[src/rtl/torv32_pkg.sv]
// Shared torv32 definitions: reset instruction word and the grant encoding
// used to remember which requester owns the RAM read in flight.
package torv32_pkg;

    // Instruction presented on the fetch port before any fetch completes (add x0,x0,x0)
    localparam logic [31:0] NOP_WORD = 32'h0000_0033;

    // Which requester was granted the RAM in the previous cycle
    typedef enum logic [1:0] {
        GNT_NONE = 2'd0,
        GNT_I    = 2'd1,
        GNT_D    = 2'd2
    } gnt_e;

endpackage

[src/rtl/torv32_mem_arbiter.sv]
// Shares one synchronous single-port RAM between the torv32 fetch and data
// ports. Data accesses win by default; after MAX_DATA_RUN consecutive data
// grants while a fetch is waiting, the fetch is let through once. Each read
// port keeps its last returned word in a hold register, so the value stays
// stable while that port is stalled or idle.
module torv32_mem_arbiter
    import torv32_pkg::*;
#(
    parameter int          AW           = 14,
    parameter int          MAX_DATA_RUN = 4,
    parameter logic [31:0] NOP_WORD     = torv32_pkg::NOP_WORD
) (
    input  logic          clk,
    input  logic          resetn,
    input  logic          i_en,
    input  logic [31:0]   i_addr,
    output logic [31:0]   i_rdata,
    output logic          i_stall,
    input  logic          d_rd,
    input  logic [3:0]    d_wmask,
    input  logic [31:0]   d_addr,
    input  logic [31:0]   d_wdata,
    output logic [31:0]   d_rdata,
    output logic          d_stall,
    output logic          ram_en,
    output logic [AW-1:0] ram_addr,
    output logic [3:0]    ram_wmask,
    output logic [31:0]   ram_wdata,
    input  logic [31:0]   ram_rdata
);

    gnt_e        last_q;
    gnt_e        last_d;
    logic        i_req;
    logic        d_req;
    logic        gnt_i;
    logic        gnt_d;
    logic        run_at_max;
    logic [3:0]  run_cnt;
    logic [31:0] i_hold;
    logic [31:0] d_hold;

    // Address bits outside the word index are deliberately ignored (aliasing, byte lanes)
    logic unused_addr_bits;
    assign unused_addr_bits = ^{i_addr[31:AW+2], i_addr[1:0], d_addr[31:AW+2], d_addr[1:0]};

    assign run_at_max = (run_cnt == 4'(MAX_DATA_RUN));

    // Request decode and fixed-priority grant; nothing is granted while in reset
    always_comb begin
        i_req = i_en;
        d_req = d_rd | (|d_wmask);
        gnt_d = resetn & d_req & !(i_req & run_at_max);
        gnt_i = resetn & i_req & !gnt_d;
        i_stall = resetn & i_req & !gnt_i;
        d_stall = resetn & d_req & !gnt_d;
    end

    // Drive the RAM port from whichever requester won this cycle
    always_comb begin
        ram_en    = gnt_d | gnt_i;
        ram_addr  = gnt_d ? d_addr[AW+1:2] : i_addr[AW+1:2];
        ram_wmask = gnt_d ? d_wmask : 4'b0000;
        ram_wdata = d_wdata;
    end

    // Owner register: remembers whose read the RAM is returning this cycle
    always_ff @(posedge clk or negedge resetn) begin
        if (!resetn) begin
            last_q <= GNT_NONE;
        end else begin
            last_q <= last_d;
        end
    end

    // Next owner follows the current grant
    always_comb begin
        last_d = GNT_NONE;
        if (gnt_d) begin
            last_d = GNT_D;
        end else if (gnt_i) begin
            last_d = GNT_I;
        end
    end

    // Read-data steering: fresh RAM data for the owner, held data otherwise
    always_comb begin
        i_rdata = (last_q == GNT_I) ? ram_rdata : i_hold;
        d_rdata = (last_q == GNT_D) ? ram_rdata : d_hold;
    end

    // Hold registers capture whatever each port shows, keeping it until the next grant
    always_ff @(posedge clk or negedge resetn) begin
        if (!resetn) begin
            i_hold <= NOP_WORD;
            d_hold <= 32'h0;
        end else begin
            i_hold <= i_rdata;
            d_hold <= d_rdata;
        end
    end

    // Starvation guard: count data wins over a waiting fetch, saturating at 15
    always_ff @(posedge clk or negedge resetn) begin
        if (!resetn) begin
            run_cnt <= 4'd0;
        end else if (gnt_i || !i_req) begin
            run_cnt <= 4'd0;
        end else if (gnt_d && run_cnt != 4'hF) begin
            run_cnt <= run_cnt + 4'd1;
        end
    end

endmodule
[config.mk]
export PLATFORM = asap7
export DESIGN_NAME = torv32_mem_arbiter
export DESIGN_NICKNAME = d
export VERILOG_FILES = /design/src/rtl/torv32_pkg.sv /design/src/rtl/torv32_mem_arbiter.sv
export SDC_FILE = /design/constraint.sdc
export NUM_CORES = 1
export LEC_CHECK = 0
export ABC_AREA = 1
export BUFFER_PORTS_ARGS = -buffer_cell BUFx2_ASAP7_75t_R
export CAP_MARGIN = 40
export CORE_MARGIN = 0.75
export CORE_UTILIZATION = 25
export CORNER = TC
export CTS_BUF_LIST = BUFx16f_ASAP7_75t_R
export DETAILED_ROUTE_END_ITERATION = 16
export HOLD_SLACK_MARGIN = 5.0
export PLACE_DENSITY = 0.61
export SYNTH_ARGS = -nofsm -noshare
export SYNTH_HDL_FRONTEND = slang
export SYNTH_SLANG_ARGS = --single-unit
[constraint.sdc]
# times in ps, capacitances in fF
create_clock -name clk -period 338 [get_ports clk]
set_input_delay 67.6 -clock clk [delete_from_list [all_inputs] [get_ports clk]]
set_output_delay 67.6 -clock clk [all_outputs]
set_load 5 [all_outputs]
# --- Yosys cells after proc, flatten, opt, wreduce, memory -nomap -nowiden ---
# Cells that the tools add are included.
classes:
  add_sub_neg: 1
  n_eq_ne: 4
  n_mux: 8
  n_bitwise: 9
  n_reduce_logical: 8
op_table:
  columns: ["cell", "n"]
  rows:
  - ["$mux 32", 2]
  - ["$mux 14", 1]
  - ["$mux 4", 3]
  - ["$and 1x1->1", 7]
  - ["$add 4x1->4 const B", 1]
  - ["$eq 4x3->1 const B", 1]
  - ["$logic_not 1->1", 4]
  - ["$ne 4x4->1 const B", 1]
  - ["$reduce_or 4->1", 1]
  - ["$eq 2x1->1 const B", 1]
  - ["$eq 2x2->1 const B", 1]
  - ["$mux 2", 1]
  - ["$or 1x1->1", 2]
  - ["$reduce_bool 2->1", 1]
  - ["$logic_and 1x1->1", 1]
  - ["$logic_or 1x1->1", 1]
  - ["$mux 1", 1]
word_totals:
  reg_bits: 70
  input_bits: 136
  output_inout_bits: 117

# --- Logic depth before layout (Yosys ltp) ---
# Gate-level depths: netlist of the first run.
logic_depth:
  word_depth: 8
  ltp_mapped: 7
  ltp_nobuf: 7

# --- Least setup slack after synthesis of the first run ---
# No wires, ideal clock.
synth_path:
  kind: "register to output"
  startpoint: "reg run_cnt[0]"
  endpoint: "out ram_addr[10]"
  arrival_time_ps: 230.5
  setup_slack_ps: 39.9
  path_stages_with_launch: 8
  path_cell_list: "DFFASRHQNx1 > NAND2x2 > NOR2x2 > NAND2x2 > BUFx6f > BUFx6f > AND3x1 > AO21x2"
synth_between:
  elab_chain_cells: 5
synth_rtl:
  columns: ["item", "line_no", "rtl"]
  rows:
  - ["from (decl)", "torv32_mem_arbiter.sv:39", "logic [3:0] run_cnt;"]
  - ["from (signal assigned)", "torv32_mem_arbiter.sv:110", "run_cnt <= run_cnt + 4'd1;"]
  - ["$eq 4x3->1", "torv32_mem_arbiter.sv:47", "assign run_at_max = (run_cnt == 4'(MAX_DATA_RUN));"]
  - ["$and 1x1->1", "torv32_mem_arbiter.sv:53", "gnt_d = resetn & d_req & !(i_req & run_at_max);"]
  - ["$logic_not 1->1", "torv32_mem_arbiter.sv:53", null]
  - ["$and 1x1->1", "torv32_mem_arbiter.sv:53", null]
  - ["$mux 14", "torv32_mem_arbiter.sv:62", "ram_addr = gnt_d ? d_addr[AW+1:2] : i_addr[AW+1:2];"]
  - ["to (decl)", "torv32_mem_arbiter.sv:26", "output logic [AW-1:0] ram_addr,"]
# No other way between the ends.

# --- Worst setup path in the final report of the first run ---
layout_path:
  startpoint: "reg run_cnt[1]"
  endpoint: "out ram_addr[1]"
# The elaborated chain is that of the path after synthesis.

==> results by group, run 1 <==
CTS
  • CTS tree: built
  • Cts bufs inserted: 9
  • CTS H-tree depth: 3
  • CTS sink count: 70
  • Worst skew pair latency: 47 ps
  • Root buf cell: BUFx16f
  • Max Buffers Root-to-Sink: 2
  • Clock slew at reported path FFs: 10 ps

STA
  • Slew HR: 60.25%
  • Max Fclk: 2981 MHz
  • Actual slew at the worst max-slew pin: 127.2 ps
  • Final Hold Fails: 0
  • Clk_skew: 3.037 ps
  • Crit path time final: 335.5 ps
  • Final slew viol count: 0
  • Tcrit/Tclk final: 99.25%
  • Unrepaired setup endpoints after global routing: yes
  • Final setup fails: 0
  • Fin Setup TNS: 0 ps
  • Setup ws final: 2.541 ps

Logic synthesis
  • Post-synth cell types: 21
  • XOR/XNOR Fraction of Synth Area: 0%
  • Ys flop type: DFFASRHQNx1
  • Register bit total from synthesis: 70
  • Post-synthesis adder-cell area fraction: 0%
  • Post-synthesis sequential area ratio: 53.17%
  • Number of synthesis warnings: 1
  • Mapped Avg Cell Area: 0.1522 um^2
  • Ys async rst share: 100.0%
  • Synthesized area: 49.91 um^2
  • Simple-gate share of the synthesized area: 19.89%
  • Largest family of logic cells by synthesized area: simple AND/OR/NAND/NOR gates
  • Post-Synthesis Cells: 328
  • Compound-Gate Fraction of Synth Area: 17.91%

Route
  • Avg WL per Cell: 1.731 um
  • Avg Vias per Cell: 5.780
  • Detailed Route WL: 1.099 mm
  • Drt first-iter violations: 71
  • Drt drc: 0
  • Antenna-violating nets left: 0
  • Vias: 3670
  • Pre-antenna DRT Iters: 4

Worst setup path
  • Cell chain of the critical path: NAND2x2, NOR2x2, NAND2x2, BUFx6f, AND3x1, AO21x1, BUFx3
  • CP startpoint kind: flop
  • CP peak stage delay: 67 ps
  • R2R setup slack: 80 ps
  • Setup CP Type: flop to primary output
  • Worst path required time: 270 ps
  • WP data arrival: 268 ps
  • Most frequent CP cell: NAND2x2
  • Worst setup EP type: primary output
  • Crit-path max FO: 9
  • Slowest CP cell: DFFASRHQNx1

Power and ir drop
  • Power Total: 0.0008462 W
  • Leak: 49.36 nW
  • P per Cell Area: 12230 nW/um^2
  • Maximum vdd drop: 3.546 mV

Placement
  • Placed insts: 614
  • PortBufs: 152
  • Placer Congestion: 0.5485
  • DP HPWL: 834.2 um
  • Dpl ws: 17.49 ps

Status
  • Status: finished, final reports clean

Layout
  • Finished Layout Cells: 635
  • Ant. Diodes: 0
  • Multi-input logic area: 18.95 um^2
  • Most frequent cells in the layout: BUFx2 (137), DFFASRHQNx1 (70), TIEHIx1 (70)
  • Final #Nets: 663
  • FILL cells: 915
  • Most common cell after layout, fill and taps aside: BUFx2
  • Final core utilization: 34.95%
  • Fraction of layout cells with a size suffix above 1: 49.34%
  • Reg area: 26.54 um^2
  • Area delta synth->final: 38.59%

Floorplan
  • Chip height: 15.63 um
  • Die width: 15.63 um
  • Initial core utilization: 25.22%
  • Std cell rows: 52
  • Full die area: 244.3 um^2
  • Core Box Area: 197.9 um^2
  • I/O pin count: 253

Flow run
  • Max Cap Violations: 0

Global route
  • First-pass GRT wire length: 1.745 mm
  • Largest net degree at the start of global routing: 57
  • Grt total ovfl: 0
  • GR Util All Layers: 5.516%
  • Vias in the first global route: 3771

Worst hold path
  • HP Class: input port to async pin
## power breakdown
group          leakage [nW]  total (W)  internal [W]  switching, W
clock network          4.96   0.000292      0.000187      0.000105
registers              12.9   0.000282      0.000265     0.0000175
logic                  31.5   0.000272      0.000114      0.000158
## layout make-up
| cell class | count | area share, % |
|---|---|---|
| clock buffer | 9 | 4.174 |
| clock inverter | 6 | 0.5481 |
| inverter | 12 | 0.8221 |
| multi-input combinational | 195 | 27.40 |
| sequential | 70 | 38.36 |
| tap | 104 | 4.384 |
| tie | 70 | 4.427 |
| timing repair buffer | 169 | 19.88 |
## synth_stat cells, types with 3 or more instances
cell type    number  area [um^2]
AOI21x1           4       0.4666
BUFx2            44        3.208
INVx1            11       0.4811
NAND2x1          68        5.949
DFFASRHQNx1      70        26.54
AND3x1           19        1.662
AO21x1           11       0.9623
OA21x2           64        6.532
NAND2x2           3       0.4374
BUFx6f            3       0.4374
AO21x2            5       0.5103
NOR2x1            9       0.7873
BUFx3             3       0.2624
OAI21x1           4       0.4666
NOR2x2            3       0.4374
## state kept, by name, indices dropped and copies added, names as in the netlist
| signal | flops |
|---|---|
| d_hold | 32 |
| i_hold | 32 |
| last_q | 2 |
| run_cnt | 4 |
## metal layers
layer  vias up  global-route usage (%)  wire length, um
M1        1361                       -                -
M2        1919                   11.10              397
M3         257                   10.02              475
M4         121                   3.603              154
M5          12                   2.608               69
M6           0                  0.1311                1
M7           -                       0                0
## cell families (layout without fill, tap and decap cells)
kind of cell,after synthesis,count (layout)
compound gates,88,88
buf+inv,62,196
flops,70,70
simple gates,107,107
other cells,1,70
## worst max-delay path, delay by kind of cell, from the launching register on
family / cells / cell delay, ps
compound gates: 1 / 17
flops: 1 / 67
simple gates: 4 / 85
buf+inv: 2 / 50
## final timing paths
kind,startpoint,end,cells past startpoint
min,resetn,run_cnt[3],2
min reg2reg,i_hold[8],i_hold[8],2
max,run_cnt[1],ram_addr[1],7
max in group asynchronous,resetn,i_hold[1],3
min in group clk,i_en,last_q[0],2
max reg2reg,run_cnt[1],run_cnt[1],9
## metrics by stage
stage | area, um^2 | hold slack (ps)
floorplan | 52.93 | 40.93
global placement | 64.39 | 66.72
detailed placement | 64.39 | 67.16
CTS | 68.86 | 43.86
global route | 69.17 | 44.62
finish | 69.17 | 44.98
## what timing repair did
item / CTS / global route
hold buffers: 0 / 0
gates cloned: 1 / 0
gates resized for setup: 29 / 8
pin swaps: 4 / 2
setup endpoints to repair: 46 / 50
setup buffers: 4 / 1
Power figures use the tool's default switching activity.
==> inputs of run 2 (changes only) <==
--- a/config.mk
+++ b/config.mk
@@ -5,7 +5,6 @@
 export SDC_FILE = /design/constraint.sdc
 export NUM_CORES = 1
 export LEC_CHECK = 0
-export ABC_AREA = 1
 export BUFFER_PORTS_ARGS = -buffer_cell BUFx2_ASAP7_75t_R
 export CAP_MARGIN = 40
 export CORE_MARGIN = 0.75
@@ -14,7 +13,7 @@
 export CTS_BUF_LIST = BUFx16f_ASAP7_75t_R
 export DETAILED_ROUTE_END_ITERATION = 16
 export HOLD_SLACK_MARGIN = 5.0
-export PLACE_DENSITY = 0.61
+export PLACE_DENSITY = 0.62
 export SYNTH_ARGS = -nofsm -noshare
 export SYNTH_HDL_FRONTEND = slang
 export SYNTH_SLANG_ARGS = --single-unit
==> constraint.sdc (replaced) <==
# times in ps, capacitances in fF
create_clock -name clk -period 335 [get_ports clk]
set_input_delay 67 -clock clk [delete_from_list [all_inputs] [get_ports clk]]
set_output_delay 67 -clock clk [all_outputs]
set_load 5 [all_outputs]
==> results by group, run 2 <==
Status
  • Status: finished, final reports clean

Route
  • Length of routed wiring on M2: 404 um (+1.8%)
  • M3 routed wirelength: 549 um (+16%)
  • Avg WL per Cell: 1.853 um (+7.1%)
  • Drt drc: 0 (unchanged)
  • Detailed Route WL: 1.162 mm (+5.7%)
  • Vias: 3814 (+3.9%)
  • Pre-antenna DRT Iters: 4 (unchanged)
  • DR WL M4: 123 um (-20%)
  • Avg Vias per Cell: 6.083 (+5.2%)
  • Antenna-violating nets left: 0 (unchanged)
  • Drt first-iter violations: 89 (+25%)

Floorplan
  • Chip height: 15.49 um (-0.88%)
  • Initial core utilization: 25.41% (+0.19 points)
  • Core Box Area: 192.6 um^2 (-2.7%)
  • Full die area: 240.0 um^2 (-1.7%)
  • Std cell rows: 51 (-1.9%)
  • Die width: 15.49 um (-0.88%)
  • I/O pin count: 253 (unchanged)

Global route
  • Largest net degree at the start of global routing: 61 (+7.0%)
  • GR Util All Layers: 5.902% (+0.39 points)
  • Grt total ovfl: 0 (unchanged)
  • Vias in the first global route: 3766 (-0.13%)
  • First-pass GRT wire length: 1.811 mm (+3.8%)

CTS
  • Worst skew pair latency: 47 ps (about the same)
  • CTS tree: built
  • Clock slew at reported path FFs: 10 ps (about the same)
  • CTS H-tree depth: 3 (unchanged)
  • CTS sink count: 70 (unchanged)
  • Cts bufs inserted: 9 (unchanged)
  • Root buf cell: BUFx16f
  • Max Buffers Root-to-Sink: 2 (unchanged)

Worst setup path
  • CP startpoint kind: flop
  • Crit path to: ram_addr[6]
  • Slowest CP cell: DFFASRHQNx1
  • CP peak stage delay: 64 ps (-3 ps)
  • WP data arrival: 267 ps (about the same)
  • Cell chain of the critical path: INVx2, AND5x2, BUFx6f, OA21x2, AO21x1, BUFx3
  • Crit-path max FO: 8 (-1)
  • Worst path required time: 268 ps (-2 ps)
  • Levels on crit path: 6 (-1)
  • CP bufs+invs: 3 (+1)
  • Setup CP Type: flop to primary output
  • Worst setup EP type: primary output
  • Reg2Reg Depth: 7 (-2)
  • Top delay family on crit path: buffers and inverters
  • Reg-to-reg critical path endpoint: run_cnt[0]
  • R2R setup slack: 91 ps (+11 ps)
  • Critical Path Start: run_cnt[2]
  • RR Startpoint: run_cnt[2]

Placement
  • PortBufs: 152 (unchanged)
  • DP HPWL: 828.4 um (-0.70%)
  • Placed cell area: 63.55 um^2 (-1.3%)
  • Placer Congestion: 0.5465 (-0.36%)

Logic synthesis
  • Largest family of logic cells by synthesized area: compound AO/OA/AOI/OAI gates
  • Register bit total from synthesis: 70 (unchanged)
  • Ys flop type: DFFASRHQNx1
  • Number of synthesis warnings: 1 (unchanged)
  • Post-synth cell types: 25 (+19%)
  • Share of Yosys cell area claimed by the top area cell type: 54.22% (+1.0 points)
  • Most frequent cells after synthesis: OA21x2 (80), DFFASRHQNx1 (70), NAND2x1 (66)
  • Ys async rst share: 100.0% (unchanged)
  • Simple-gate share of the synthesized area: 16.15% (-3.7 points)
  • Most area-hungry cell type in the Yosys netlist: DFFASRHQNx1
  • Mapped Avg Cell Area: 0.1554 um^2 (+2.1%)
  • Post-synthesis sequential area ratio: 54.22% (+1.0 points)
  • Top cells by area, synth: DFFASRHQNx1 (54%), OA21x2 (17%), NAND2x1 (12%)
  • Top-count cell post-synth: OA21x2
  • Compound-Gate Fraction of Synth Area: 20.79% (+2.9 points)
  • XOR/XNOR Fraction of Synth Area: 0% (unchanged)
  • Post-Synthesis Cells: 315 (-4.0%)
  • Synthesized area: 48.95 um^2 (-1.9%)
  • Post-synthesis adder-cell area fraction: 0% (unchanged)

Power and ir drop
  • Maximum vdd drop: 3.180 mV (-10%)
  • Switch Pwr: 0.0002844 W (+1.5%)
  • Gate power share: 32.2% (about the same)
  • Pint: 0.0005735 W (+1.4%)
  • P per Cell Area: 12410 nW/um^2 (+1.5%)
  • Leak: 50.75 nW (+2.8%)
  • Register share of total power: 33.3% (about the same)
  • Clock share of power: 34.5% (about the same)
  • Sw Ratio: 33.15% (about the same)

STA
  • Actual slew at the worst max-slew pin: 98.19 ps (-28.99 ps)
  • Unrepaired setup endpoints after global routing: yes
  • Final Hold Fails: 0 (unchanged)
  • Clk_skew: 3.250 ps (+0.2126 ps)
  • Max Fclk: 2997 MHz
  • Crit path time final: 333.6 ps
  • Slew HR: 69.31% (+9.1 points)
  • Tcrit/Tclk final: 99.59%
  • Final slew viol count: 0 (unchanged)
  • Final setup fails: 0 (unchanged)

Flow run
  • Max Cap Violations: 0 (unchanged)

Layout
  • Most frequent cells in the layout: BUFx2 (131), OA21x2 (80), DFFASRHQNx1 (70), TIEHIx1 (70), NAND2x1 (65)
  • Area delta synth->final: 41.23%
  • Largest registers: d_hold: 32 flops, i_hold: 32 flops, run_cnt: 4 flops
  • Ant. Diodes: 0 (unchanged)
  • Final #Nets: 657 (-0.90%)
  • Most common cell after layout, fill and taps aside: BUFx2
  • Fraction of layout cells with a size suffix above 1: 54.67% (+5.3 points)
  • Final core utilization: 35.89% (+0.94 points)
  • Final Instance Area: 69.12 um^2 (about the same)
  • FILL cells: 876 (-4.3%)

Worst hold path
  • HP Class: input port to flop
==> run 2: cell count changes after synthesis, moves of 3 or more <==
cell	delta
AND3x1	-17
INVx1	-4
BUFx3	-3
OAI21x1	-3
OA21x2	+16
NAND2x2	-3
AO21x2	-4
OA211x2	+3
AOI21x1	-4
AND2x2	+4
BUFx2	+5
NOR2x1	-8
AO21x1	+3
==> run 2: kinds of logic after synthesis <==
group / after synthesis
flops: 70
other cells: 1
buf+inv: 59
simple gates: 85
compound gates: 100
==> run 2: metal layers <==
layer | global-route usage [%] | vias up | part of all wire [%]
M6 | 0.1322 | 0 | 0.086
M5 | 2.682 | 10 | 7.1
M3 | 11.46 | 288 | 47
M1 | - | 1358 | -
M7 | 0 | - | 0
M4 | 2.835 | 139 | 11
M2 | 11.99 | 2019 | 35
==> run 2: what timing repair did <==
action	CTS	global route
pin swaps	7	12
hold endpoints to repair	0	0
setup buffers	6	1
setup endpoints to repair	20	30
cloned	5	0
hold buffers	0	0
resized for setup	37	9
==> run 2: stage by stage <==
stage	total power, W	instances	hold slack [ps]	setup WS [ps]	TNS, ps
5_1_grt	0.0008848	627	44.66	-5.292	-36.02
4_1_cts	0.0008638	626	44.84	-1.337	-5.298
3_3_place_gp	0.0005572	600	66.71	-9.762	-120.7
6_report	0.0008580	627	46.03	1.383	0
2_1_floorplan	0.0004945	384	40.33	20.09	0
3_5_place_dp	0.0005597	600	67.02	-11.30	-152.0
==> run 2: worst min path at each step <==
stage | slack [ps] | to | depth (start not counted) | from
3_5_place_dp | 67 | i_hold[27] | 2 | i_hold[27]
5_1_grt | 45 | i_hold[26] | 2 | ram_rdata[26]
6_report | 46 | d_hold[3] | 2 | ram_rdata[3]
2_1_floorplan | 40 | i_hold[0] | 0 | resetn
4_1_cts | 45 | i_hold[27] | 2 | ram_rdata[27]
3_3_place_gp | 67 | i_hold[2] | 2 | i_hold[2]
==> run 2: area by class of cell <==
| type | instances | area [um^2] | share of cell area (%) |
|---|---|---|---|
| flip-flops and latches | 70 | 26.54 | 38.39 |
| inverters | 7 | 0.3208 | 0.4640 |
| multi-input cells | 188 | 18.57 | 26.87 |
| well taps | 102 | 2.974 | 4.303 |
| tie cells | 70 | 3.062 | 4.429 |
| repair buffers | 175 | 14.39 | 20.82 |
| clock buffers | 9 | 2.887 | 4.176 |
| clock inverters | 6 | 0.3791 | 0.5484 |
==> run 2: power by group through the flow <==
stage,logic (W),clock network [W],registers [W]
after global placement,0.000268,0,0.000289
final,0.000276,0.000296,0.000286
after detailed placement,0.000270,0,0.000290
after global routing,0.000287,0.000310,0.000288
after CTS,0.000277,0.000301,0.000286
after floorplan,0.000207,0,0.000288
==> inputs of run 3 (changes only) <==
--- a/config.mk
+++ b/config.mk
@@ -7,11 +7,13 @@
 export LEC_CHECK = 0
 export BUFFER_PORTS_ARGS = -buffer_cell BUFx2_ASAP7_75t_R
 export CAP_MARGIN = 40
+export CORE_ASPECT_RATIO = 0.7
 export CORE_MARGIN = 0.75
 export CORE_UTILIZATION = 25
 export CORNER = TC
 export CTS_BUF_LIST = BUFx16f_ASAP7_75t_R
 export DETAILED_ROUTE_END_ITERATION = 16
+export GPL_TIMING_DRIVEN = 0
 export HOLD_SLACK_MARGIN = 5.0
 export PLACE_DENSITY = 0.62
 export SYNTH_ARGS = -nofsm -noshare
==> constraint.sdc (replaced) <==
# times in ps, capacitances in fF
create_clock -name clk -period 335 [get_ports clk]
set_input_delay 16.75 -clock clk [delete_from_list [all_inputs] [get_ports clk]]
set_output_delay 16.75 -clock clk [all_outputs]
set_load 5 [all_outputs]
==> results by group, run 3 (synthesized netlist as in run 2, its figures left out) <==
Floorplan
  • Core Box Area: 193.7 um^2 (+0.59%)
  • Std cell rows: 43 (-16%)
  • Full die area: 240.7 um^2 (+0.27%)
  • Initial core utilization: 25.27% (-0.15 points)
  • Die width: 18.22 um (+18%)
  • Chip height: 13.21 um (-15%)
  • I/O pin count: 253 (unchanged)

Power and ir drop
  • Pint: 0.0005851 W (+2.0%)
  • P per Cell Area: 11860 nW/um^2 (-4.4%)
  • Clock share of power: 33.3% (-1.2 points)
  • Power Total: 0.0008843 W (+3.1%)
  • Maximum vdd drop: 7.639 mV (+140%)
  • Sw Ratio: 33.83% (+0.68 points)
  • Leak: 54.40 nW (+7.2%)
  • Switch Pwr: 0.0002991 W (+5.2%)
  • Register share of total power: 32.3% (-1.0 points)
  • Gate power share: 34.4% (+2.2 points)

Worst hold path
  • HP Class: input port to flop

CTS
  • Root buf cell: BUFx16f
  • Cts bufs inserted: 9 (unchanged)
  • CTS sink count: 70 (unchanged)
  • Worst skew pair latency: 49 ps (+2 ps)
  • Max Buffers Root-to-Sink: 2 (unchanged)
  • CTS H-tree depth: 3 (unchanged)
  • Clock slew at reported path FFs: 11 ps (about the same)
  • CTS tree: built

Layout
  • Most common cell after layout, fill and taps aside: BUFx2
  • Fraction of layout cells with a size suffix above 1: 61.58% (+6.9 points)
  • Ant. Diodes: 0 (unchanged)
  • Final Instance Area: 74.56 um^2 (+7.9%)
  • Most frequent cells in the layout: BUFx2 (268), OA21x2 (80), DFFASRHQNx1 (70), TIEHIx1 (70), NAND2x1 (66)
  • Largest registers: d_hold: 32 flops, i_hold: 32 flops, run_cnt: 4 flops
  • Area delta synth->final: 52.34%
  • FILL cells: 895 (+2.2%)
  • Final #Nets: 755 (+15%)

STA
  • Slew HR: 70.21% (+0.90 points)
  • Actual slew at the worst max-slew pin: 95.32 ps (-2.873 ps)
  • Max Fclk: 3131 MHz (+4.4%)
  • Final Hold Fails: 0 (unchanged)
  • Tcrit/Tclk final: 95.35% (-4.2 points)
  • Final setup fails: 0 (unchanged)
  • Clk_skew: 5.803 ps (+2.553 ps)
  • Setup ws final: 15.59 ps (+14.21 ps)
  • Final slew viol count: 0 (unchanged)
  • Unrepaired setup endpoints after global routing: no
  • Crit path time final: 319.4 ps (-14.21 ps)
  • Fin Setup TNS: 0 ps (unchanged)

Placement
  • DP HPWL: 1.001 mm (+21%)
  • Placer Congestion: 0.5433 (-0.59%)
  • PortBufs: 184 (+21%)
  • Dpl ws: 48.51 ps (+59.81 ps)
  • Placed cell area: 68.53 um^2 (+7.8%)

Route
  • Drt first-iter violations: 86 (-3.4%)
  • Avg WL per Cell: 1.795 um (-3.1%)
  • Vias: 4245 (+11%)
  • Detailed Route WL: 1.271 mm (+9.4%)
  • Drt drc: 0 (unchanged)
  • Antenna-violating nets left: 0 (unchanged)
  • Avg Vias per Cell: 5.996 (-1.4%)
  • Pre-antenna DRT Iters: 4 (unchanged)

Worst setup path
  • CP startpoint kind: flop
  • Setup CP Type: flop to primary output
  • Worst path required time: 318 ps (+50 ps)
  • Worst setup EP type: primary output
  • Crit-path max FO: 10 (+2)
  • WP data arrival: 303 ps (+36 ps)

Global route
  • Largest net degree at the start of global routing: 31 (-49%)
  • Grt total ovfl: 0 (unchanged)
  • Vias in the first global route: 4252 (+13%)
  • GR Util All Layers: 6.551% (+0.65 points)
  • First-pass GRT wire length: 2.015 mm (+11%)

Status
  • Status: finished, final reports clean

Flow run
  • Max Cap Violations: 0 (unchanged)
run 3: through the flow:
step                hold WS, ps  util (%)  cells
floorplan                -9.918         -    384
global placement          46.73     35.04    654
detailed placement        36.33     35.37    656
CTS                       9.320     38.39    706
global route              8.018     38.49    708
finish                    10.53     38.49    708
run 3: cell type report:
| cell class | instances | area, um^2 | area share, % |
|---|---|---|---|
| Tap cell | 86 | 2.508 | 3.363 |
| Buffer | 52 | 3.995 | 5.358 |
| Sequential cell | 70 | 26.54 | 35.59 |
| Multi-Input combinational cell | 185 | 18.08 | 24.25 |
| Clock buffer | 9 | 2.887 | 3.872 |
| Timing Repair Buffer | 224 | 16.85 | 22.60 |
| Inverter | 7 | 0.3062 | 0.4106 |
| Tie cell | 70 | 3.062 | 4.106 |
| Clock inverter | 5 | 0.3353 | 0.4497 |
run 3: layer usage:
layer / wire length, um / GRT usage (%)
M7: 0 / 0
M2: 485 / 14.72
M6: 0 / 0
M4: 161 / 3.642
M3: 548 / 11.62
M5: 74 / 2.555
run 3: worst max-delay path: stages (launching register included):
cell         delay (ps)
DFFASRHQNx1          71
INVx1                25
AND5x2               54
NOR2x2               22
BUFx4f               28
AO21x1               23
BUFx2                28
run 3: power groups by stage:
stage          registers, W  clock network, W  logic (W)
3_3_place_gp       0.000289                 0   0.000294
6_report           0.000285          0.000295   0.000304
5_1_grt            0.000287          0.000309   0.000316
3_5_place_dp       0.000289                 0   0.000298
4_1_cts            0.000286          0.000300   0.000306
2_1_floorplan      0.000288                 0   0.000207
run 3: worst paths after layout:
| path | startpoint | slack (ps) | depth (start not counted) | end |
|---|---|---|---|---|
| max | run_cnt[2] | 16 | 6 | ram_addr[0] |
| min | ram_rdata[25] | 11 | 3 | d_hold[25] |
| max reg2reg | last_q[1] | 88 | 6 | i_hold[8] |
| min reg2reg | d_hold[20] | 67 | 2 | d_hold[20] |
| max in group asynchronous | resetn | 238 | 5 | i_hold[4] |
| min in group asynchronous | resetn | 17 | 4 | i_hold[0] |
run 3: repair_timing:
item / CTS / global route
resized for setup: 0 / 1
setup buffers: 0 / 2
setup endpoints to repair: 0 / 14
hold buffers: 36 / 0
endpoints found under the hold margin: 83 / 0
